`config.mk`:
```
export PLATFORM = ihp-sg13g2
export DESIGN_NAME = interp_sequencer
export DESIGN_NICKNAME = d
export VERILOG_FILES = /design/src/rtl/interp_pkg.sv /design/src/rtl/interp_addr_gen.sv /design/src/rtl/interp_sequencer.sv
export SDC_FILE = /design/constraint.sdc
export NUM_CORES = 1
export LEC_CHECK = 0
export ABC_AREA = 1
export BUFFER_PORTS_ARGS = -buffer_cell sg13g2_buf_4
export CAP_MARGIN = 0
export CELL_PAD_IN_SITES_DETAIL_PLACEMENT = 0
export CELL_PAD_IN_SITES_GLOBAL_PLACEMENT = 1
export CORE_UTILIZATION = 46
export DETAILED_ROUTE_END_ITERATION = 12
export GPL_TIMING_DRIVEN = 0
export PLACE_DENSITY_LB_ADDON = 0.1
export SLEW_MARGIN = 15
export SYNTH_ARGS = -nofsm -noshare
export SYNTH_HDL_FRONTEND = slang
export SYNTH_SLANG_ARGS = --single-unit
export TNS_END_PERCENT = 50
```
`constraint.sdc`:
```
create_clock -name clock -period 3.4 [get_ports clock]
set_input_delay 0.68 -clock clock [delete_from_list [all_inputs] [get_ports clock]]
set_output_delay 0.68 -clock clock [all_outputs]
set_load 0.005 [all_outputs]
```
`src/rtl/interp_pkg.sv`:
```
// Shared types and constants for the interpolation-filter feed sequencer.
// Latency: n/a (package). Backpressure: n/a.
// Holds the FSM state enum, filter padding/latency constants and default frame size.
package interp_pkg;

    localparam int DEF_WIDTH  = 16;
    localparam int DEF_HEIGHT = 16;
    localparam int PAD_LEFT   = 7;
    localparam int PAD_RIGHT  = 6;
    localparam int OUT_LAT    = 13;

    typedef enum logic [1:0] {
        IDLE,
        RUN,
        DRAIN,
        DONE
    } state_t;

    function automatic int max_len(input int w, input int h);
        return (w > h) ? w : h;
    endfunction

endpackage

```
`src/rtl/interp_addr_gen.sv`:
```
// Maps (direction, line, slot) to source read index and destination write index.
// Latency: purely combinational, zero cycles.
// Backpressure: none; the caller freezes slot/line to stall.
module interp_addr_gen
    import interp_pkg::*;
#(
    parameter int WIDTH  = DEF_WIDTH,
    parameter int HEIGHT = DEF_HEIGHT,
    parameter int KW     = $clog2(max_len(WIDTH, HEIGHT) + PAD_LEFT + PAD_RIGHT),
    parameter int LW     = $clog2(max_len(WIDTH, HEIGHT) + 1),
    localparam int AW    = $clog2(WIDTH * HEIGHT)
) (
    input  logic          dir,
    input  logic [KW-1:0] slot,
    input  logic [LW-1:0] line,
    output logic [AW-1:0] rd_addr,
    output logic [AW-1:0] wr_addr
);

    localparam logic [KW-1:0] LEN_H = KW'(WIDTH);
    localparam logic [KW-1:0] LEN_V = KW'(HEIGHT);

    logic [KW-1:0] len;
    logic [KW-1:0] p;
    logic [KW-1:0] q;

    always_comb begin
        len = dir ? LEN_V : LEN_H;
        // Left and right borders replicate the first and last pixel of the line.
        if (slot < KW'(PAD_LEFT)) begin
            p = '0;
        end else if (slot < len + KW'(PAD_LEFT)) begin
            p = slot - KW'(PAD_LEFT);
        end else begin
            p = len - KW'(1);
        end
        q = (slot >= KW'(OUT_LAT)) ? slot - KW'(OUT_LAT) : '0;

        if (dir) begin
            rd_addr = AW'(p) * AW'(WIDTH) + AW'(line);
            wr_addr = AW'(q) * AW'(WIDTH) + AW'(line);
        end else begin
            rd_addr = AW'(line) * AW'(WIDTH) + AW'(p);
            wr_addr = AW'(line) * AW'(WIDTH) + AW'(q);
        end
    end

endmodule

```
`src/rtl/interp_sequencer.sv`:
```
// Sequences one full-frame pass of reads into the interpolation filter and write-back strobes.
// Latency: rd_en/rd_addr combinational from counters; feed_valid/wr_en/wr_addr one cycle later.
// Backpressure: hold freezes slot issue in RUN; the pass resumes at the same slot.
module interp_sequencer
    import interp_pkg::*;
#(
    parameter int WIDTH  = DEF_WIDTH,
    parameter int HEIGHT = DEF_HEIGHT,
    localparam int AW    = $clog2(WIDTH * HEIGHT)
) (
    input  logic          clock,
    input  logic          reset,
    input  logic          start,
    input  logic          pass_dir,
    input  logic          hold,
    output logic          rd_en,
    output logic [AW-1:0] rd_addr,
    output logic          feed_valid,
    output logic          wr_en,
    output logic [AW-1:0] wr_addr,
    output logic          busy,
    output logic          done
);

    localparam int LMAX = max_len(WIDTH, HEIGHT);
    localparam int KW   = $clog2(LMAX + PAD_LEFT + PAD_RIGHT);
    localparam int LW   = $clog2(LMAX + 1);

    state_t        state, state_nxt;
    logic [KW-1:0] slot, slot_nxt;
    logic [LW-1:0] line, line_nxt;
    logic          dir_q, dir_nxt;
    logic [KW-1:0] last_slot;
    logic [LW-1:0] last_line;
    logic          wr_en_nxt;
    logic [AW-1:0] wr_addr_c;

    assign last_slot = dir_q ? KW'(HEIGHT + PAD_LEFT + PAD_RIGHT - 1)
                             : KW'(WIDTH + PAD_LEFT + PAD_RIGHT - 1);
    assign last_line = dir_q ? LW'(WIDTH - 1) : LW'(HEIGHT - 1);

    always_comb begin
        state_nxt = state;
        slot_nxt  = slot;
        line_nxt  = line;
        dir_nxt   = dir_q;
        rd_en     = 1'b0;
        busy      = (state != IDLE);
        done      = 1'b0;
        case (state)
            IDLE: begin
                if (start) begin
                    state_nxt = RUN;
                    dir_nxt   = pass_dir;
                    slot_nxt  = '0;
                    line_nxt  = '0;
                end
            end
            RUN: begin
                if (!hold) begin
                    rd_en = 1'b1;
                    if (slot == last_slot) begin
                        slot_nxt = '0;
                        if (line == last_line) begin
                            line_nxt  = '0;
                            state_nxt = DRAIN;
                        end else begin
                            line_nxt = line + LW'(1);
                        end
                    end else begin
                        slot_nxt = slot + KW'(1);
                    end
                end
            end
            DRAIN: state_nxt = DONE;
            DONE: begin
                done      = 1'b1;
                state_nxt = IDLE;
            end
            default: state_nxt = IDLE;
        endcase
    end

    // Only slots past the filter's fill latency produce results.
    assign wr_en_nxt = rd_en && (slot >= KW'(OUT_LAT));

    interp_addr_gen #(
        .WIDTH  (WIDTH),
        .HEIGHT (HEIGHT),
        .KW     (KW),
        .LW     (LW)
    ) u_addr_gen (
        .dir     (dir_q),
        .slot    (slot),
        .line    (line),
        .rd_addr (rd_addr),
        .wr_addr (wr_addr_c)
    );

    always_ff @(posedge clock) begin
        if (reset) begin
            state      <= IDLE;
            slot       <= '0;
            line       <= '0;
            dir_q      <= 1'b0;
            feed_valid <= 1'b0;
            wr_en      <= 1'b0;
            wr_addr    <= '0;
        end else begin
            state      <= state_nxt;
            slot       <= slot_nxt;
            line       <= line_nxt;
            dir_q      <= dir_nxt;
            feed_valid <= rd_en;
            wr_en      <= wr_en_nxt;
            wr_addr    <= wr_addr_c;
        end
    end

endmodule

```
Yosys cells after proc, flatten, opt, wreduce, memory -nomap -nowiden. Index checks and enable logic that the tools add are counted.

Flip-flop bits (word level): 23. Latch bits: 0. Memory bits (writable): 0. Bits in read-only memories: 0. Input bits: 5. Output and inout port bits: 21. Logic and storage cells: 56. Memories: 0.

Add/sub/neg operators: 8. $mul: 0. Div/mod/pow operators: 0. $lt $le $gt $ge: 3. Equal/unequal tests: 9. Shifts and indexed selects: 0. Muxes and demuxes: 21. Bitwise gates (word level): 0. Reductions and logical operators: 8.

Operators by type and width (number): $mux 5 (9); $add 8x5->8 (4); $pmux 5 s2 (2); $mux 8 (2); $add 5x1->5 const B (2); $mux 2 (4); $ne 2x2->1 const B (4); $pmux 2 s4 (1); $reduce_and 4->1 (2); $eq 5x4->1 const B (1); $eq 5x5->1 const B (1); $ge 5x4->1 const B (1); $lt 5x3->1 const B (1); $lt 5x5->1 const B (1); $sub 5x3->5 const B (1); $sub 5x4->5 const B (1); $eq 2x2->1 const B (2); $reduce_bool 2->1 (2); $mux 1 (3); $reduce_and 3->1 (1); $eq 2x1->1 const B (1); $logic_not 2->1 (1); $reduce_and 2->1 (1); $logic_and 1x1->1 (1).

Longest topological paths before layout. Gate-level depths: netlist (run 1).

Word-level depth: 5. Mapped depth: 9. Gate-level depth less buffers: 9.

Hierarchy. Synthesis (run 1) repeated with hierarchy kept, for this count alone.

Cells, all modules: 231. Area, all modules: 2834.1 um^2.

Modules (own cells, without submodules): interp_sequencer (times used 1, cells each 129, area each 1966.8 um^2, seq. area each 1126.7 um^2); interp_addr_gen (times used 1, cells each 102, area each 867.3 um^2, seq. area each 0.0 um^2).

Worst setup path after synthesis (run 1). Ideal clock, no wire load.

Kind: register -> output. From: register slot[0]. To: output port rd_addr[7]. Arrival: 0.899 ns. Data required time: 2.720 ns. Path slack: 1.821 ns. Stages on the path, launching flop included: 10. Path through: dfrbpq_1 > nand3_1 > nand2_1 > nand2_2 > nand2_1 > nand3_1 > or2_1 > nand2_2 > nand2_2 > nand2_2.

Word-level cells in the longest chain between the ends: 5.

RTL lines: from (decl) (line interp_sequencer.sv:30) `logic [KW-1:0] slot, slot_nxt;`; from (signal assigned) (line interp_sequencer.sv:111) `slot <= slot_nxt;`; $sub 5x3->5 or $lt 5x5->1 (tied branches) (line interp_addr_gen.sv:33, interp_addr_gen.sv:32); $mux 5 (line interp_addr_gen.sv:32) `end else if (slot < len + KW'(PAD_LEFT)) begin`; $mux 5 (*) (line interp_addr_gen.sv:30) `if (slot < KW'(PAD_LEFT)) begin`; $add 8x5->8 (on tied branches) (line interp_addr_gen.sv:43, interp_addr_gen.sv:40); $mux 8 (*) (line interp_addr_gen.sv:39) `if (dir) begin`; to (decl) (line interp_sequencer.sv:17) `output logic [AW-1:0] rd_addr,`.

Every way passes the cells marked *; elsewhere a longest branch is shown, timed or not.

Worst setup path after layout (run 1). Same ends and word-level chain as after synthesis.

==> results of run 1 <==
layout by cell type, fill, tap and decap left out, drive strengths merged:
cell type / netlist / final
nand2: 40 / 40
buf: 3 / 36
nor2: 27 / 27
inv: 24 / 25
dfrbpq: 23 / 23
tiehi: 1 / 23
a21oi: 19 / 19
o21ai: 18 / 18
nor3: 7 / 7
nand3: 6 / 6
xnor2: 5 / 5
nor2b: 2 / 2
nand4: 2 / 2
nand2b: 2 / 2
nand3b: 2 / 2
and2: 1 / 1
or2: 1 / 1
and3: 1 / 1
nor4: 1 / 1
xor2: 1 / 1
a221oi: 1 / 1
kinds of logic after synthesis:
group,synth area share (%)
AOI/OAI and AO/OA,14.0
xor gates and xnor gates,3.49
buffers and inverters,6.33
DFF,45.2
other,0.291
and+or+nand+nor,30.7
sequential cells by signal, summed over array words and instances, names as in the netlist:
signal / flops
state: 2
line: 5
wr_en: 1
dir_q: 1
feed_valid: 1
wr_addr: 8
slot: 5
through the flow:
stage               setup slack, ps  hold slack [ps]  utilization, %
floorplan                      1820              310               -
global placement               1580              338            57.6
detailed placement             1580              340            58.0
CTS                            1360              354            59.5
global route                   1230              372            59.5
finish                         1360              349            59.5
power groups by stage:
stage	registers (mW)	logic (mW)	clock network (mW)
4_1_cts	0.383	0.0616	0.119
5_1_grt	0.384	0.0699	0.126
3_3_place_gp	0.388	0.0600	0
6_report	0.383	0.0616	0.115
3_5_place_dp	0.388	0.0613	0
2_1_floorplan	0.387	0.0399	0
metal layers:
metal	share of wire, %	up-vias	global-route usage, %
Metal5	0	-	0
Metal4	4.0	0	0.323
Metal3	41	39	8.35
Metal2	55	558	15.4
Metal1	-	715	-
worst max-delay path: stages (launching register included):
cell	delay [ps]
dfrbpq_1	240
nand3_1	160
nand2_1	110
nand2_2	70
nand2_1	50
nand3_1	160
or2_1	160
nand2_2	40
nand2_2	50
nand2_2	30
buf_4	80
how the worst max path moves through the flow:
stage / endpoint / depth (start not counted)
2_1_floorplan: rd_addr[7] / 9
3_3_place_gp: rd_addr[7] / 10
3_5_place_dp: rd_addr[7] / 10
4_1_cts: rd_addr[7] / 10
5_1_grt: rd_addr[6] / 9
6_report: rd_addr[7] / 10
cell type report:
class | instances | area share, %
multi-input combinational | 136 | 38.6
sequential | 23 | 36.1
timing repair buffer | 28 | 12.3
tie | 23 | 5.36
inverter | 24 | 4.37
clock buffer | 5 | 2.33
buffer | 3 | 0.698
clock inverter | 1 | 0.175
==> results_dict.tcl, run 1 <==
set metrics [dict create \
    cts.path.max_buffers 2 \
    critPathLaunch "slot[0]$_SDFFE_PP0P_" \
    yosys_warnings 1 \
    n_fill_cell 324 \
    layout.nets 249 \
    r2r_setup_slack_ps 2220 \
    core_um2 5240 \
    rr_startpoint "state[0]$_SDFFE_PP0P_" \
    final_cells 243 \
    hold_violations 0 \
    fin_area_um2 3120 \
    yosysSeqAreaShare_pct 45.2 \
    rsz0062_at_grt "false" \
    cts_tree "done" \
    clock_sinks 23 \
    power_frac_comb_pct 11.0 \
    grt_start_max_net_pins 9 \
    synthTopCellsByArea "dfrbpq_1 (45%), nand2_1 (9.9%), a21oi_1 (6.9%)" \
    p_seq_share_pct 68.4 \
    seqCellArea_um2 1130 \
    total_power_mw 0.560 \
    p_int_mw 0.455 \
    routedWlPerCell_um 19.5 \
    worstSkewPairLatency_ps 190 \
    rows 19 \
    cts-resized-gates 0 \
    setup_tns_ps 0 \
    post-synth-top-count-cell "nand2_1" \
    gp_congestion 0.465 \
    synth_area_per_cell_um2 13.3 \
    n_tap_cell 0 \
    synthesis.area_um2 2490 \
    ios 26 \
    drtIter0Drc 55 \
    grt_usage_pct 5.78 \
    multi_input_area_um2 1200 \
    r2r-end "line[0]$_SDFFE_PP0P_" \
    drv_fanout 0 \
    syn_to_final_growth_pct 24.9 \
    wl_metal3_um 1940 \
    clk_pin_slew_ps 50 \
    grt_pass1_vias 1315 \
    antenna_found_initial 0 \
    tritoncts.num_buffers 5 \
    yosys.area.top_type "dfrbpq_1" \
    min_period_ps 2040 \
    p_per_area_nw_per_um2 180 \
    wl_metal2_um 2600 \
    route.detailed.drc 0 \
    end_kind "primary output" \
    crit_arrival_ps 1360 \
    cts_hold_buf 0 \
    synthDistinctLibCells 24 \
    maxCapViolCount 0 \
    worst-path-max-fanout 6 \
    port_buffers 25 \
    relSlewSlack_pct 89.6 \
    dp.cells 237 \
    dpl_cell_area_um2 3040 \
    crit_required_ps 2720 \
    postCtsSetupBuffers 0 \
    ys_ff_latch 23 \
    die_x_um 109 \
    synth_common_cells "nand2_1 (34), dfrbpq_1 (23), nor2_1 (23)" \
    start_util_pct 47.6 \
    worst-r2r-cell-count 9 \
    ant_nets 0 \
    wl_metal4_um 187 \
    setup_viol 0 \
    status "finished, final reports clean" \
    finalCritPeriodShare_pct 59.9 \
    gr-total-overflow 0 \
    layout-drive-gt1-share_pct 17.7 \
    die_y_um 109 \
    syn_inst 187 \
    die_area_um2 11800 \
    synth_flop_cell "dfrbpq_1" \
    antenna_cells 0 \
    start_kind "flip-flop" \
    cts-root-buf "buf_4" \
    fmax_mhz 491 \
    max-vdd-ir-drop_mv 1.55 \
    switching_share_pct 18.9 \
    synth_top_area_share_pct 45.2 \
    pwr-share-clk_pct 20.6 \
    min_to "wr_addr[2]$_SDFF_PP0_" \
    htree_levels 2 \
    holdCritPathClass "reg2reg" \
    min_path_cells 2 \
    clock-skew-final_ps 6.31 \
    p_leak_nw 140 \
    routed_wl_um 4730 \
    maxSlewViolCount 0 \
    hp-start "line[2]$_SDFFE_PP0P_" \
    worst_pin_slew_ps 261 \
    p_switching_mw 0.106 \
    grt_pass1_wl_um 7680 \
    drtPass1Iterations 4 \
    place_hpwl_um 3820 \
    criticalPathCategory "reg2out" \
    via_per_inst 5.40 \
    vias 1312 \
]
Note: power is estimated with default switching activity, not from simulation.
==> inputs of run 2 (changes only) <==
- CORE_UTILIZATION: 46 -> 43
- clock period: 3.4 -> 2 ns (I/O delays scaled with it)
==> run 2 against run 1 <==
- critical path depth is the same
- largest cell class unchanged
- critical endpoint unchanged
- register-to-register slack got worse by 1400 ps
- largest power group unchanged
- first-iteration DRC count rose by 98%
==> results_dict.tcl, run 2 (synthesis gave the netlist of run 1 again) <==
set metrics [dict create \
    status "finished, final reports clean" \
    mostFrequentLayoutCell "nand2_1" \
    layout-drive-gt1-share_pct 17.7 \
    dpl_cell_area_um2 3040 \
    whs_ps 354 \
    cts_tree "done" \
    cts-resized-gates 0 \
    ant_nets 0 \
    largest_reg_flops 8 \
    grt_usage_pct 5.68 \
    holdCritPathClass "reg2reg" \
    hold_violations 0 \
    max_stage_delay_ps 270 \
    drv_fanout 0 \
    largestRegisters "wr_addr x8, line x5, slot x5" \
    antenna_found_initial 0 \
    grt_pass1_wl_um 7650 \
    core_um2 5450 \
    die_y_um 111 \
    gr-total-overflow 0 \
    route.detailed.drc 0 \
    relSlewSlack_pct 91.2 \
    regMostFlops "wr_addr" \
    antenna_cells 0 \
    start_kind "flip-flop" \
    grt_pass1_vias 1318 \
    slowest_stage "dfrbpq_1" \
    rows 19 \
    cts-root-buf "buf_4" \
    via_per_inst 5.39 \
    fmax_mhz 556 \
    die_x_um 111 \
    p_per_area_nw_per_um2 303 \
    worstSkewPairLatency_ps 190 \
    place_hpwl_um 3920 \
    mostFrequentLayoutCells "nand2_1 (34), buf_4 (30), nor2_1 (23), dfrbpq_1 (23), tiehi (23)" \
    crit_arrival_ps 1400 \
    cts_hold_buf 0 \
    rsz0062_at_grt "false" \
    fin_area_um2 3120 \
    htree_levels 2 \
    layout.nets 249 \
    drtPass1Iterations 4 \
    critPathBufInv 2 \
    ios 26 \
    critPathTopFamily "simple AND/OR/NAND/NOR gates" \
    drtIter0Drc 109 \
    port_buffers 25 \
    tritoncts.num_buffers 5 \
    maxCapViolCount 0 \
    max-vdd-ir-drop_mv 3.24 \
    n_tap_cell 0 \
    clk_pin_slew_ps 40 \
    setup_viol 0 \
    routed_wl_um 4720 \
    finalCritPeriodShare_pct 89.9 \
    crit_path_frequent_cell "nand2_2" \
    crit_required_ps 1600 \
    syn_to_final_growth_pct 24.9 \
    postCtsSetupBuffers 0 \
    grt_start_max_net_pins 9 \
    cts.path.max_buffers 2 \
    worst_pin_slew_ps 220 \
    worstPathCellList "inv_1, nand3_1, nand2_2, nand2_2, nand3_1, or2_1, nand2_2, nand2_2, nand2_2, buf_4" \
    end_kind "primary output" \
    maxSlewViolCount 0 \
    start_util_pct 45.8 \
    min_period_ps 1800 \
    criticalPathCategory "reg2out" \
    vias 1310 \
    p_leak_nw 157 \
    setup_tns_ps 0 \
    worst-path-max-fanout 7 \
    gp_congestion 0.477 \
    clock_sinks 23 \
    routedWlPerCell_um 19.4 \
    clock-skew-final_ps 5.38 \
    die_area_um2 12400 \
]
## run 2: final cells by class
class                           instances  area (um2)
Fill cell                             327        2330
Multi-Input combinational cell        136        1200
Sequential cell                        23        1130
Timing Repair Buffer                   28         385
Tie cell                               23         167
Inverter                               24         136
Clock buffer                            5        72.6
Buffer                                  3        21.8
Clock inverter                          1        5.44
## run 2: layer usage
metal	track usage, %	wire (um)
Metal5	0	0
Metal4	0.0778	140
Metal3	9.03	2180
Metal2	14.3	2400
## run 2: metrics by stage
stage	total power [mW]	instances	setup slack [ps]	util [%]
finish	0.944	243	203	57.2
CTS	0.951	243	214	57.2
floorplan	0.725	209	701	-
global route	0.984	243	59.5	57.2
global placement	0.760	234	455	55.4
detailed placement	0.764	237	435	55.8
## run 2: worst min-delay path: stages (launching register included)
cell and delay, ps:
dfrbpq_1 220, a21oi_1 60, nor2_1 40
## run 2: report_power, final
part | internal, mW | total, mW | switching, mW
Sequential | 0.642 | 0.652 | 0.00994
Combinational | 0.0374 | 0.105 | 0.0680
Clock | 0.0935 | 0.186 | 0.0926
Total | 0.773 | 0.944 | 0.170
## run 2: path summary, 6_finish.rpt
path                            slack (ps)                   from  depth (start not counted)                   end
worst max-delay path                   200   slot[4]$_SDFFE_PP0P_                         10            rd_addr[7]
worst min-delay path                   350   line[3]$_SDFFE_PP0P_                          2  line[3]$_SDFFE_PP0P_
worst max register to register         850  state[0]$_SDFFE_PP0P_                          9  line[0]$_SDFFE_PP0P_
worst min register to register         350   line[3]$_SDFFE_PP0P_                          2  line[3]$_SDFFE_PP0P_
==> inputs of run 3 (changes only) <==
- CORE_UTILIZATION: 43 -> 30
==> run 3 against run 2 <==
- utilization down 18 points
- wire length up 8.8%
- first-iteration DRC count down 50%
- critical endpoint is now rd_addr[6]
- largest power group unchanged
- maximum frequency down 0.17%
- setup slack worse by 3.0 ps
- highest routed layer unchanged
- via count down 4.6%
- cell count unchanged
- power up 1.2%
- clock power up 6%
- non-clock buffer count unchanged
==> results_dict.tcl, run 3 (synthesis gave the netlist of run 1 again) <==
set metrics [dict create \
    routed_wl_um 5140 \
    port_buffers 25 \
    vias 1250 \
    worst_slack_ps 200 \
    grt_usage_pct 4.69 \
    dpl_cell_area_um2 3040 \
    max-vdd-ir-drop_mv 1.59 \
    ant_nets 0 \
    crit_path_frequent_cell "nand2_1" \
    crit_arrival_ps 1400 \
    clock_sinks 23 \
    r2r-end "wr_addr[7]$_SDFF_PP0_" \
    maxCapViolCount 0 \
    gp_congestion 0.436 \
    cts.path.max_buffers 2 \
    start_kind "flip-flop" \
    n_fill_cell 543 \
    mostFrequentLayoutCell "nand2_1" \
    die_y_um 126 \
    largest_reg_flops 8 \
    min_path_cells 2 \
    regMostFlops "wr_addr" \
    slowest_stage "dfrbpq_1" \
    finalCritPeriodShare_pct 90.0 \
    critPathLaunch "slot[0]$_SDFFE_PP0P_" \
    maxSlewViolCount 0 \
    worst-r2r-cell-count 7 \
    clk_pin_slew_ps 50 \
    dp_slack_ps 421 \
    worstPathCellList "nand3_1, nand2_1, nand2_2, nand2_1, nand3_1, or2_1, nand2_1, o21ai_1, buf_4" \
    layout.nets 249 \
    hp-start "line[2]$_SDFFE_PP0P_" \
    antenna_cells 0 \
    syn_to_final_growth_pct 24.9 \
    fin_area_um2 3120 \
    p_per_area_nw_per_um2 306 \
    min_period_ps 1800 \
    mostFrequentLayoutCells "nand2_1 (34), buf_4 (30), nor2_1 (23), dfrbpq_1 (23), tiehi (23)" \
    grt_pass1_vias 1290 \
    tritoncts.num_buffers 5 \
    top_layer "Metal4" \
    rsz0062_at_grt "false" \
    worst_pin_slew_ps 275 \
    dp.cells 237 \
    postCtsSetupBuffers 0 \
    rows 23 \
    ios 26 \
    criticalPathCategory "reg2out" \
    routedWlPerCell_um 21.1 \
    drtIter0Drc 55 \
    holdCritPathClass "reg2reg" \
    layout-drive-gt1-share_pct 17.7 \
    multi_input_area_um2 1200 \
    gr-total-overflow 0 \
    relSlewSlack_pct 89.0 \
    whs_ps 353 \
    total_power_mw 0.955 \
    antenna_found_initial 0 \
    wl_metal4_um 38 \
    rr_startpoint "slot[0]$_SDFFE_PP0P_" \
    end_kind "primary output" \
    cts-root-buf "buf_4" \
    fin_util_pct 39.5 \
    setup_tns_ps 0 \
    worstSkewPairLatency_ps 190 \
    clock-skew-final_ps 3.69 \
    setup_viol 0 \
    largestRegisters "wr_addr x8, line x5, slot x5" \
    cts_hold_buf 0 \
    n_tap_cell 0 \
    core_um2 7890 \
    r2r_setup_slack_ps 840 \
    die_area_um2 15900 \
    worst-path-max-fanout 6 \
    min_to "wr_addr[2]$_SDFF_PP0_" \
    max_stage_delay_ps 240 \
    drtPass1Iterations 4 \
    final_cells 243 \
    htree_levels 2 \
    place_hpwl_um 4190 \
    route.detailed.drc 0 \
    wl_metal2_um 2950 \
    hold_violations 0 \
    cts-resized-gates 0 \
    grt_pass1_wl_um 8120 \
    wl_metal3_um 2140 \
    drv_fanout 0 \
    die_x_um 126 \
    start_util_pct 31.6 \
    seqCellArea_um2 1130 \
    via_per_inst 5.14 \
    cts_tree "done" \
    fmax_mhz 555 \
    grt_start_max_net_pins 9 \
    crit_required_ps 1600 \
    status "finished, final reports clean" \
    p_leak_nw 304 \
]
## run 3: cell counts in the layout (fill, tap and decap cells not counted)
No cell type changed its count.
## run 3: worst max path at each step
stage                       to  depth (start not counted)
finish              rd_addr[6]                          9
global route        rd_addr[6]                          9
CTS                 rd_addr[6]                          9
detailed placement  rd_addr[6]                          9
global placement    rd_addr[7]                         10
floorplan           rd_addr[7]                          9
## run 3: area by class of cell
| class | instances | area share, % |
|---|---|---|
| inverter | 24 | 4.37 |
| multi-input combinational | 136 | 38.6 |
| sequential | 23 | 36.1 |
| clock inverter | 1 | 0.175 |
| timing repair buffer | 28 | 12.3 |
| tie | 23 | 5.36 |
| clock buffer | 5 | 2.33 |
| buffer | 3 | 0.698 |
## run 3: power breakdown
| group | total, mW | switching, mW | internal (mW) |
|---|---|---|---|
| logic | 0.107 | 0.0692 | 0.0374 |
| clock network | 0.197 | 0.103 | 0.0938 |
| registers | 0.652 | 0.00998 | 0.642 |
| total | 0.955 | 0.182 | 0.773 |
## run 3: worst max-delay path: cells and delay by family, from the launching register on
kind,cells,cell delay [ps]
buffers and inverters,1,90
AOI/OAI and AO/OA,1,70
and+or+nand+nor,7,810
DFF,1,240
## run 3: routing by layer
layer	vias up	track usage (%)
Metal5	-	0
Metal4	0	0
Metal3	8	7.14
Metal2	524	12.3
Metal1	718	-
